--- src/rtl/pipe_pkg.sv ---
// Shared defaults, slot layout and latency helper for the hazard/forwarding scoreboard.
package pipe_pkg;

  localparam int unsigned DEF_RA_W        = 5;
  localparam int unsigned DEF_NUM_SRC     = 2;
  localparam int unsigned DEF_MAX_LAT     = 4;
  localparam int unsigned DEF_FLUSH_DEPTH = 2;
  localparam int unsigned DEF_LAT_W       = 3;
  localparam int unsigned DEF_AGE_W       = $clog2(DEF_FLUSH_DEPTH + 1);

  // One in-flight write in the default configuration.
  typedef struct packed {
    logic                 valid;
    logic [DEF_RA_W-1:0]  rd;
    logic [DEF_AGE_W-1:0] age;
  } slot_t;

  // Map a requested latency onto the legal range 1..max_lat.
  function automatic int unsigned clamp_lat(input int unsigned lat, input int unsigned max_lat);
    if (lat == 0) return 1;
    if (lat > max_lat) return max_lat;
    return lat;
  endfunction

endpackage

--- src/rtl/sb_src_check.sv ---
// RAW check for one source operand against every in-flight slot.
module sb_src_check
  import pipe_pkg::*;
#(
  parameter int unsigned RA_W    = DEF_RA_W,
  parameter int unsigned MAX_LAT = DEF_MAX_LAT
) (
  input  logic [RA_W-1:0]         src,
  input  logic [MAX_LAT-1:0]      slot_valid,
  input  logic [MAX_LAT*RA_W-1:0] slot_rd,
  output logic                    raw_stall,
  output logic                    fwd_hit
);

  logic hit0;

  // A younger (j>=1) match must stall even when slot 0 could forward.
  always_comb begin
    raw_stall = 1'b0;
    hit0      = 1'b0;
    for (int unsigned j = 0; j < MAX_LAT; j++) begin
      if (slot_valid[j] && (slot_rd[j*RA_W +: RA_W] == src)) begin
        if (j == 0) hit0 = 1'b1;
        else        raw_stall = 1'b1;
      end
    end
    if (src == '0) begin
      raw_stall = 1'b0;
      hit0      = 1'b0;
    end
    fwd_hit = hit0 & ~raw_stall;
  end

endmodule

--- src/rtl/pipe_scoreboard.sv ---
// Hazard/forwarding scoreboard between ID and issue: tracks variable-latency writes in a shifting slot pipe.
module pipe_scoreboard
  import pipe_pkg::*;
#(
  parameter int unsigned RA_W        = DEF_RA_W,
  parameter int unsigned NUM_SRC     = DEF_NUM_SRC,
  parameter int unsigned MAX_LAT     = DEF_MAX_LAT,
  parameter int unsigned FLUSH_DEPTH = DEF_FLUSH_DEPTH,
  parameter int unsigned LAT_W       = DEF_LAT_W
) (
  input  logic                    clk,
  input  logic                    reset,
  input  logic                    issue_valid,
  input  logic [NUM_SRC*RA_W-1:0] issue_src,
  input  logic                    issue_we,
  input  logic [RA_W-1:0]         issue_rd,
  input  logic [LAT_W-1:0]        issue_lat,
  input  logic                    flush,
  output logic                    stall,
  output logic [NUM_SRC-1:0]      fwd_hit,
  output logic                    wb_valid,
  output logic [RA_W-1:0]         wb_rd
);

  localparam int unsigned AGE_W = (FLUSH_DEPTH < 1) ? 1 : $clog2(FLUSH_DEPTH + 1);

  logic [MAX_LAT-1:0]      slot_valid, valid_nxt;
  logic [RA_W-1:0]         slot_rd  [MAX_LAT];
  logic [RA_W-1:0]         rd_nxt   [MAX_LAT];
  logic [AGE_W-1:0]        slot_age [MAX_LAT];
  logic [AGE_W-1:0]        age_nxt  [MAX_LAT];
  logic [MAX_LAT*RA_W-1:0] rd_flat;
  logic [NUM_SRC-1:0]      raw_vec, fwd_vec;
  logic                    rd_live, waw, structural, accept;
  int unsigned             lat_eff;

  assign lat_eff = clamp_lat(32'(issue_lat), MAX_LAT);
  assign rd_live = issue_we && (issue_rd != '0);

  always_comb begin
    rd_flat = '0;
    for (int unsigned j = 0; j < MAX_LAT; j++) rd_flat[j*RA_W +: RA_W] = slot_rd[j];
  end

  for (genvar k = 0; k < NUM_SRC; k++) begin : g_src
    sb_src_check #(.RA_W(RA_W), .MAX_LAT(MAX_LAT)) u_chk (
      .src        (issue_src[k*RA_W +: RA_W]),
      .slot_valid (slot_valid),
      .slot_rd    (rd_flat),
      .raw_stall  (raw_vec[k]),
      .fwd_hit    (fwd_vec[k])
    );
  end

  // WAW keeps per-register retirement in order; structural avoids two writes landing in one slot.
  always_comb begin
    waw        = 1'b0;
    structural = 1'b0;
    for (int unsigned j = 0; j < MAX_LAT; j++) begin
      if (j >= lat_eff && slot_valid[j] && (slot_rd[j] == issue_rd)) waw = 1'b1;
      if (j == lat_eff && slot_valid[j]) structural = 1'b1;
    end
    waw        = waw & rd_live;
    structural = structural & rd_live;
  end

  assign stall   = issue_valid & ((|raw_vec) | waw | structural);
  assign fwd_hit = issue_valid ? fwd_vec : '0;
  assign accept  = issue_valid & ~stall & ~flush;

  // Shift toward slot 0, age the survivors, then apply flush and the new insert.
  always_comb begin
    valid_nxt = '0;
    for (int unsigned j = 0; j < MAX_LAT; j++) begin
      rd_nxt[j]  = '0;
      age_nxt[j] = '0;
    end
    for (int unsigned j = 0; j + 1 < MAX_LAT; j++) begin
      valid_nxt[j] = slot_valid[j+1];
      rd_nxt[j]    = slot_rd[j+1];
      age_nxt[j]   = (slot_age[j+1] == AGE_W'(FLUSH_DEPTH)) ? slot_age[j+1]
                                                             : slot_age[j+1] + AGE_W'(1);
    end
    if (flush) begin
      for (int unsigned j = 0; j < MAX_LAT; j++) begin
        if (age_nxt[j] < AGE_W'(FLUSH_DEPTH)) begin
          valid_nxt[j] = 1'b0;
          rd_nxt[j]    = '0;
        end
      end
    end
    if (accept && rd_live) begin
      for (int unsigned j = 0; j < MAX_LAT; j++) begin
        if (j + 1 == lat_eff) begin
          valid_nxt[j] = 1'b1;
          rd_nxt[j]    = issue_rd;
          age_nxt[j]   = '0;
        end
      end
    end
  end

  always_ff @(posedge clk or posedge reset) begin
    if (reset) begin
      slot_valid <= '0;
      for (int unsigned j = 0; j < MAX_LAT; j++) begin
        slot_rd[j]  <= '0;
        slot_age[j] <= '0;
      end
    end else begin
      slot_valid <= valid_nxt;
      for (int unsigned j = 0; j < MAX_LAT; j++) begin
        slot_rd[j]  <= rd_nxt[j];
        slot_age[j] <= age_nxt[j];
      end
    end
  end

  assign wb_valid = slot_valid[0];
  assign wb_rd    = slot_rd[0];

endmodule

--- config.mk ---
export PLATFORM = ihp-sg13g2
export DESIGN_NAME = pipe_scoreboard
export DESIGN_NICKNAME = d
export VERILOG_FILES = /design/src/rtl/pipe_pkg.sv /design/src/rtl/sb_src_check.sv /design/src/rtl/pipe_scoreboard.sv
export SDC_FILE = /design/constraint.sdc
export NUM_CORES = 1
export LEC_CHECK = 0
export ABC_AREA = 1
export BUFFER_PORTS_ARGS = -buffer_cell sg13g2_buf_2
export CAP_MARGIN = 20
export CORE_ASPECT_RATIO = 0.75
export CORE_MARGIN = 25
export CORE_UTILIZATION = 58
export DETAILED_ROUTE_END_ITERATION = 10
export PLACE_DENSITY = 0.81
export SLEW_MARGIN = 20
export SYNTH_ARGS = -nofsm -noshare
export SYNTH_HDL_FRONTEND = slang
export SYNTH_SLANG_ARGS = --single-unit
--- constraint.sdc ---
create_clock -name clk -period 2.6 [get_ports clk]
set_input_delay 0.78 -clock clk [delete_from_list [all_inputs] [get_ports clk]]
set_output_delay 0.78 -clock clk [all_outputs]
set_load 0.05 [all_outputs]
==> summary.md, run 1 <==
Die area: 0.01690 mm^2. The cell taking the most area after synthesis is dfrbpq_1. The placer congestion estimate is 0.5286, and the die boundary height is 119.0 um.

Gate count of the mapped netlist: 294. Total power divided by cell area: 205.3 mW/mm^2. In this run the standard cell core region covers 0.005861 mm^2.

The starting density of the core came out at 0.6285. After synthesis the netlist holds a flip-flop and latch count of 27. The max-slew violation count was 0; the maximum operating frequency was 0.3996 GHz. Summed over all cells, the static leakage comes to 126.6 nW. In this run the cell area of the synthesized design comes to 0.003683 mm^2.

After clock tree synthesis, the clock-pin slew on the worst setup and hold paths is 40 ps. In this run, placement finished with an instance count of 324. The fraction of power spent switching nets came out at 0.1821.

Hold repair after CTS inserted 0 buffers. The placement-stage worst setup slack is 117.4 ps, and the clock latency on the worst-skew pair is 200 ps. Total wire length after detailed routing: 7.884 mm. The tools report the max-fanout violation count as 0. The part of the power in registers was 0.694; the number of inserted diodes was 0. The completed layout was analyzed and its total power is 0.8257 mW. The average detailed-routed wire length per instance works out to 23.89 um. STA classifies the critical path startpoint as a primary input. For the sequential-to-total area share from yosys stat, the log shows 0.3591. Cell internal power was estimated by the tool at 0.6752 mW. The largest fanout on the critical path was 5. During tapcell insertion the tool placed 0 well taps. The worst register-to-register path has a depth of 12. Sorting the synthesized cells by area gives the leading types as dfrbpq_1 (36%), nand2_1 (15%), xor2_1 (7.5%).

The number of global-route vias before repair is 2024. The cell depth of the worst min-delay path is 1. The number of clock sinks is 27. Pin placement for this block handled 32 I/O pins. The logs give 0.004023 mm^2 for the cell area after layout and 0.06752 for the combined global-route utilization of all metal layers. The multi-input logic area came out at 0.002048 mm^2. The root buffer cell chosen for the clock tree is buf_4. For this run the aggregate overflow at the end of global routing stands at 0. The final worst-path cycle share is 0.9625, and the count of cell types in the netlist is 25. On the final layout, the worst hold slack is 275.8 ps. Setup total negative slack on the finished layout was measured at 0 ps. For the combinational power share, the log shows 0.118. The detail route stage leaves a number of antenna-violating nets equal to 0. Max-cap violations in this run came to 0. Headroom to the max-slew limit: 0.8478. For the wire length of the first global-routing pass, the log shows 12.75 mm. Setup violations remaining at the end of the flow were counted as 0.

For this run, design rule violations remaining after detail routing come to 0. In this run the worst setup path terminates at stall. The min-delay analysis places its worst path in the category register to register.

The final hold violation count is 0. The flow ran to the end, and the final reports show no timing, DRC or antenna violations. The first-pass detailed-route iteration total is 4, and the count of buffers inserted at the top-level ports is 31. The maximum resistive drop on vdd is 1372 uV. In this run the critical register-to-register path is launched from rd_flat[17]$_DFF_PP0_. The H-tree generated during clock tree synthesis spans 2 levels. The flop-to-flop setup slack was 880 ps; the number of instances resized during post-cts repair was 0.

The worst setup path is captured at an output pin. For the final cell count without fillers, the log shows 330. The endpoint identified for the worst register-to-register timing path is rd_flat[15]$_DFF_PP0_.

Summing over every cut layer, the via total after detailed routing is 1985. Setup repair after global routing left no endpoint under its margin. Share of cells above drive strength 1: 0.1333. The worst setup path is of the primary input to output pin kind. The number of nets in the synthesized netlist is 317. The routed design could run at a clock period as short as 2502 ps. The synthesized area per cell came out at 12.53 um^2. After detailed routing, the number of vias per cell comes to 6.015. In this run the worst setup path begins at issue_src[8]. In the final design database the tool counted 354 nets. Smallest setup slack after layout: 97.50 ps. Across the whole layout, storage elements account for 0.001323 mm^2. The logs give 0.188 for the portion of total power attributed to the clock network and 0 for the post-CTS setup buffer count. The floorplan has 17 rows. The first routing iteration left 212 violations. At the worst endpoint, the required time is 1820 ps.

In this run, CTS created clock tree buffers numbering 5. For the number of antenna violations at the first check in global routing, the log shows 0. No sink is reached through more buffers than the 2 on the longest clock path.

The run gives 1 as the synthesis warning total. The share of the synthesized area in the top cell type is 0.3591. After filler insertion, the fill cell instance count of the layout stands at 326.

The data arrival time of the critical path was 1720 ps. Once placement finished, the instance area stood at 0.003939 mm^2. The pin count of the biggest net entering global routing was 9; the horizontal die dimension was 142.0 um. For this design the total switching power over the nets is 0.1503 mW. TritonCTS built the clock tree. For the pin with the worst max-slew slack, the measured transition is 381.7 ps. Across the routed clock network, the largest skew measured is 4.533 ps. The final core area utilization was 0.6864. The post-synthesis to final-layout area growth works out to 9.212%.

Detailed placement finished with a half-perimeter wire length of 6.506 mm.
==> synth_stat cells <==
| library cell | number |
|---|---|
| nand2_1 | 74 |
| inv_1 | 36 |
| nor2_1 | 31 |
| dfrbpq_1 | 27 |
| nand4_1 | 20 |
| xor2_1 | 19 |
| o21ai_1 | 13 |
| xnor2_1 | 13 |
| nor2b_1 | 12 |
| nor3_1 | 11 |
| nand3_1 | 10 |
| buf_1 | 8 |
| nor4_1 | 3 |
| a21oi_1 | 2 |
| a22oi_1 | 2 |
| and3_1 | 2 |
| nand2_2 | 2 |
| nor2_2 | 2 |
| a21oi_2 | 1 |
| a221oi_1 | 1 |
| buf_2 | 1 |
| buf_8 | 1 |
| inv_2 | 1 |
| inv_8 | 1 |
| nor3_2 | 1 |
==> registers in the layout, summed over array words and instances (netlist names) <==
register    flops
rd_flat        15
slot_age        3
slot_valid      4
wb_rd           5
==> layout by cell type, fill, tap and decap left out, types with 12 or more instances in the layout <==
master and n:
o21ai_1 13, buf_2 30, nor2b_1 12, xnor2_1 13, dfrbpq_1 27, inv_1 37
nand4_1 20, nor2_1 31, xor2_1 19, nand2_1 74
==> metal layers <==
metal | vias to the layer above | routed length, um | track usage
Metal2 | 894 | 3692 | 0.1580
Metal1 | 1033 | - | -
Metal3 | 58 | 3954 | 0.1164
Metal5 | - | 0 | 0
Metal4 | 0 | 237 | 0
==> power groups by stage <==
stage	combinational (mW)	sequential, mW	clock (mW)
floorplan	0.0557	0.579	0
global placement	0.0946	0.581	0
detailed placement	0.0953	0.580	0
CTS	0.0957	0.573	0.157
global route	0.108	0.573	0.172
finish	0.0972	0.573	0.156
==> worst min-delay path by stage <==
stage	from	end	slack, ps
floorplan	slot_age[2]$_DFF_PP0_	slot_age[4]$_DFF_PP0_	240
global placement	slot_age[2]$_DFF_PP0_	slot_age[4]$_DFF_PP0_	260
detailed placement	slot_age[2]$_DFF_PP0_	slot_age[4]$_DFF_PP0_	270
CTS	slot_age[2]$_DFF_PP0_	slot_age[4]$_DFF_PP0_	280
global route	slot_age[2]$_DFF_PP0_	slot_age[4]$_DFF_PP0_	300
finish	slot_age[2]$_DFF_PP0_	slot_age[4]$_DFF_PP0_	280
==> final cells by class <==
| cell class | count | share of cell area |
|---|---|---|
| timing repair buffer | 40 | 0.08751 |
| inverter | 38 | 0.05503 |
| sequential | 27 | 0.3288 |
| clock inverter | 1 | 0.001353 |
| multi-input combinational | 219 | 0.5092 |
| clock buffer | 5 | 0.01804 |
==> kinds of logic (layout without fill, tap and decap cells) <==
family	Yosys count	count (layout)	synth area share
XOR/XNOR	32	32	0.1261
AO/OA/AOI/OAI	19	19	0.05072
flip-flops	27	27	0.3591
AND/OR/NAND/NOR	168	168	0.3793
buffers and inverters	48	84	0.08473
==> worst max-delay path, cell delays in order <==
cell	delay (ps)
buf_2	90
inv_1	100
nand2_1	50
nand3_1	80
nor2_1	70
nand2_1	90
nand3_1	70
nand2_1	50
nand2_1	80
a21oi_2	50
nor2b_1	70
buf_4	140
No activity file was read; power rests on OpenSTA's default activity.
==> run 2, diff against run 1 <==
Clock period 2.6 ns to 2.4 ns, I/O delays scaled along.
==> run 2 against run 1 <==
  * Hold slack better by 1.6 ps
  * Cell area rose by 2.7%
  * Final cell count rose by 1.8%
  * Die area is the same
  * Sequential power up 8.2%
  * Register-to-register slack lost 50 ps
  * Global-route usage is 0.14 points lower
  * Routed wire length up 0.81%
  * Critical path depth down 3
  * Count of clock-buffer cells in the layout stayed put
  * Flip-flop and latch count unchanged
  * Largest cell class unchanged
  * Highest routed layer is now Metal5
==> summary.md, run 2 (synthesis results as in run 1) <==
The post-placement cell area was 0.003979 mm^2 (+1.0%); the total wire length after detailed routing was 7.948 mm (+0.81%). The clock latency on the worst-skew pair was 200 ps (about the same). The tools report the final-layout setup total negative slack as 0 ps (unchanged).

The final cell count without fillers was 336 (+1.8%). The number of cells in the design after placement was 326 (+0.62%). First-pass detailed-route iteration total: 4 (unchanged). The CTS H-tree depth came out at 2 (unchanged). The signal on the critical path passes through buf_2 -> inv_2 -> o21ai_1 -> nor3_2 -> nand2_1 -> nand3_1 -> buf_1 -> nor4_2 -> buf_2. The library cells used most frequently in the layout, excluding fill and tap cells, are nand2_1 (72), inv_1 (35), buf_2 (31), nor2_1 (30), dfrbpq_1 (27). The tools report the headroom to the max-slew limit as 0.8504 (+0.002600).

The core area was 0.005861 mm^2 (unchanged). The final worst-path cycle share works out to 0.9722. In this run the worst hold path is classified as register to register.

The cell area after layout is 0.004131 mm^2 (+2.7%), and the maximum resistive drop on vdd is 2948 uV (+110%). The kind of end point of the critical path was an output pin. The required time of the worst setup path came out at 1680 ps (-140 ps).

The total half-perimeter wirelength after legalization and detailed placement was 6.560 mm (+0.83%); the number of DRC markers in iteration 0 was 118 (-44%). The tree is rooted in a buf_4. The delay of the slowest cell on the worst path works out to 180 ps (+40 ps). Final count of negative-setup-slack endpoints: 0 (unchanged). The logs give 32 (unchanged) for the top-level I/O count and 0.4286 GHz for the maximum operating frequency. The transition time at the pin with the least slew margin was 375.2 ps (-6.520 ps). Die boundary height: 119.0 um (unchanged). The via count was 1971 (-0.71%).

The placer congestion estimate is 0.5290 (about the same), and the average detailed-routed wire length per instance is 23.65 um (-0.99%). Number of filler cells placed in the layout: 298 (-8.6%). For the count of standard-cell rows, the log shows 17 (unchanged). The total power divided by cell area was 218.7 mW/mm^2 (+6.5%).

TritonCTS built the clock tree. The starting density of the core is 0.6285 (unchanged), and the data arrival time of the critical path is 1610 ps (-110 ps). The per-cell via count in the routed design was 5.866 (-2.5%); the number of clock sinks was 27 (unchanged).

CTS clock-pin slew for the worst setup and hold paths: 40 ps (about the same). In this run the critical register-to-register path is launched from rd_flat[13]$_DFF_PP0_. The die area came out at 0.01690 mm^2 (unchanged).

Smallest setup slack after layout: 66.68 ps (-30.82 ps). The number of buffers between clock root and the deepest sink is 2 (unchanged), and the leftover overflow at the end of global routing is 0 (unchanged). The inserted tap cell count was 0 (unchanged); the routed length on Metal4 was 271 um (+14%). The tools report the reported max-cap violation count as 0 (unchanged). The tools report the wire length of the first global-routing pass as 12.58 mm (-1.4%).

The largest fanout on the critical path is 5 (unchanged). The run gives 0.9035 mW (+9.4%) as the total design power. The run gives 0 (unchanged) as the max-slew violation count. The startpoint identified for the worst hold timing path is slot_age[2]$_DFF_PP0_. The run gives 9.019 ps (+4.486 ps) as the post-route clock skew. The worst path needs 2333 ps of the cycle, external delays included. The largest individual stage delay along the critical path comes from the cell buf_2. The number of buffers added by the clock tree synthesis step came out at 5 (unchanged). The most critical setup path has its startpoint at issue_src[8]. The multi-input logic area came out at 0.002092 mm^2 (+2.1%). The highest routing layer actually used was Metal5. The number of global-route vias before repair came out at 2000 (-1.2%). The horizontal die dimension came out at 142.0 um (unchanged).

The run gives 0 (unchanged) as the number of inserted diodes. Leaving out fill and tap cells, the most frequent cell in the layout is nand2_1. The number of flip-flops in the largest register was 15 (unchanged); the final hold violation count was 0 (unchanged). Relative to the synthesized area, the layout overhead comes to 12.17%. The max-fanout violation count is 0 (unchanged), and the number of nets with antenna violations after routing is 0 (unchanged). The share of cells above drive strength 1 was 0.1637 (+0.03036).

For the flip-flop and latch area, the log shows 0.001323 mm^2 (unchanged). The critical path in this run is classified as primary input to output pin. The run gives 3.775 mm (+2.2%) as the Metal2 wire length. The Metal3 layer wire length in the routed design was 3.878 mm (-1.9%). The run finished with clean final reports. The number of antenna violations at the first check in global routing was 0 (unchanged); the number of nets in the layout was 360 (+1.7%). The combined global-route utilization of all metal layers is 0.06608 (-0.001440).

For the placement-stage worst setup slack, the log shows 0.2799 ps (-117.1 ps). The worst setup path is launched from a primary input. The most frequent cell on the critical path was buf_2.

The count of buffers inserted at the top-level ports came out at 31 (unchanged). For the leakage power total, the log shows 125.3 nW (-1.1%). The post-detailed-route DRC marker count is 0 (unchanged), and the pin count of the biggest net entering global routing is 9 (unchanged).
[run 2: cell types whose count changed in the layout (fill, tap and decap cells not counted), sizes merged]
cell  delta
buf      +6
[run 2: final cells by class]
| type | count | area share |
|---|---|---|
| Clock buffer | 5 | 0.01757 |
| Clock inverter | 1 | 0.001318 |
| Inverter | 38 | 0.05446 |
| Multi-Input combinational cell | 219 | 0.5064 |
| Sequential cell | 27 | 0.3202 |
| Timing Repair Buffer | 46 | 0.1001 |
[run 2: critical path, delay by kind of cell]
kind	cells	cell delay, ps
compound gates	1	130
buf+inv	4	430
simple gates	4	340
[run 2: repair_timing]
item                                    4_1_cts  5_1_grt
cloned                                        0        0
pin swaps                                     0        2
hold buffers                                  0        0
hold endpoints to repair                      0        0
setup buffers                                 0        4
endpoints found under the setup margin        1        1
gates resized for setup                       1        9
[run 2: power breakdown]
part | internal (mW) | switching [mW]
registers | 0.613 | 0.00654
logic | 0.0414 | 0.0684
clock network | 0.0784 | 0.0952
[run 2: worst paths after layout]
kind / endpoint / slack, ps / depth (start not counted)
worst min register to register: slot_age[4]$_DFF_PP0_ / 280 / 1
min in group asynchronous: rd_flat[18]$_DFF_PP0_ / 890 / 2
worst max-delay path: fwd_hit[1] / 70 / 9
max in group asynchronous: rd_flat[8]$_DFF_PP0_ / 1100 / 4
worst max register to register: rd_flat[16]$_DFF_PP0_ / 830 / 12
worst min-delay path: slot_age[4]$_DFF_PP0_ / 280 / 1
[run 2: routing by layer]
metal	vias up	GRT usage
Metal3	66	0.1137
Metal2	850	0.1542
Metal1	1052	-
Metal4	3	0.0008244
Metal5	-	0
[run 2: through the flow]
stage | hold slack, ps | util
6_report | 277.3 | 0.7050
5_1_grt | 305.1 | 0.7050
4_1_cts | 283.2 | 0.6932
3_5_place_dp | 268.8 | 0.6789
3_3_place_gp | 258.6 | 0.6789
2_1_floorplan | 241.6 | -
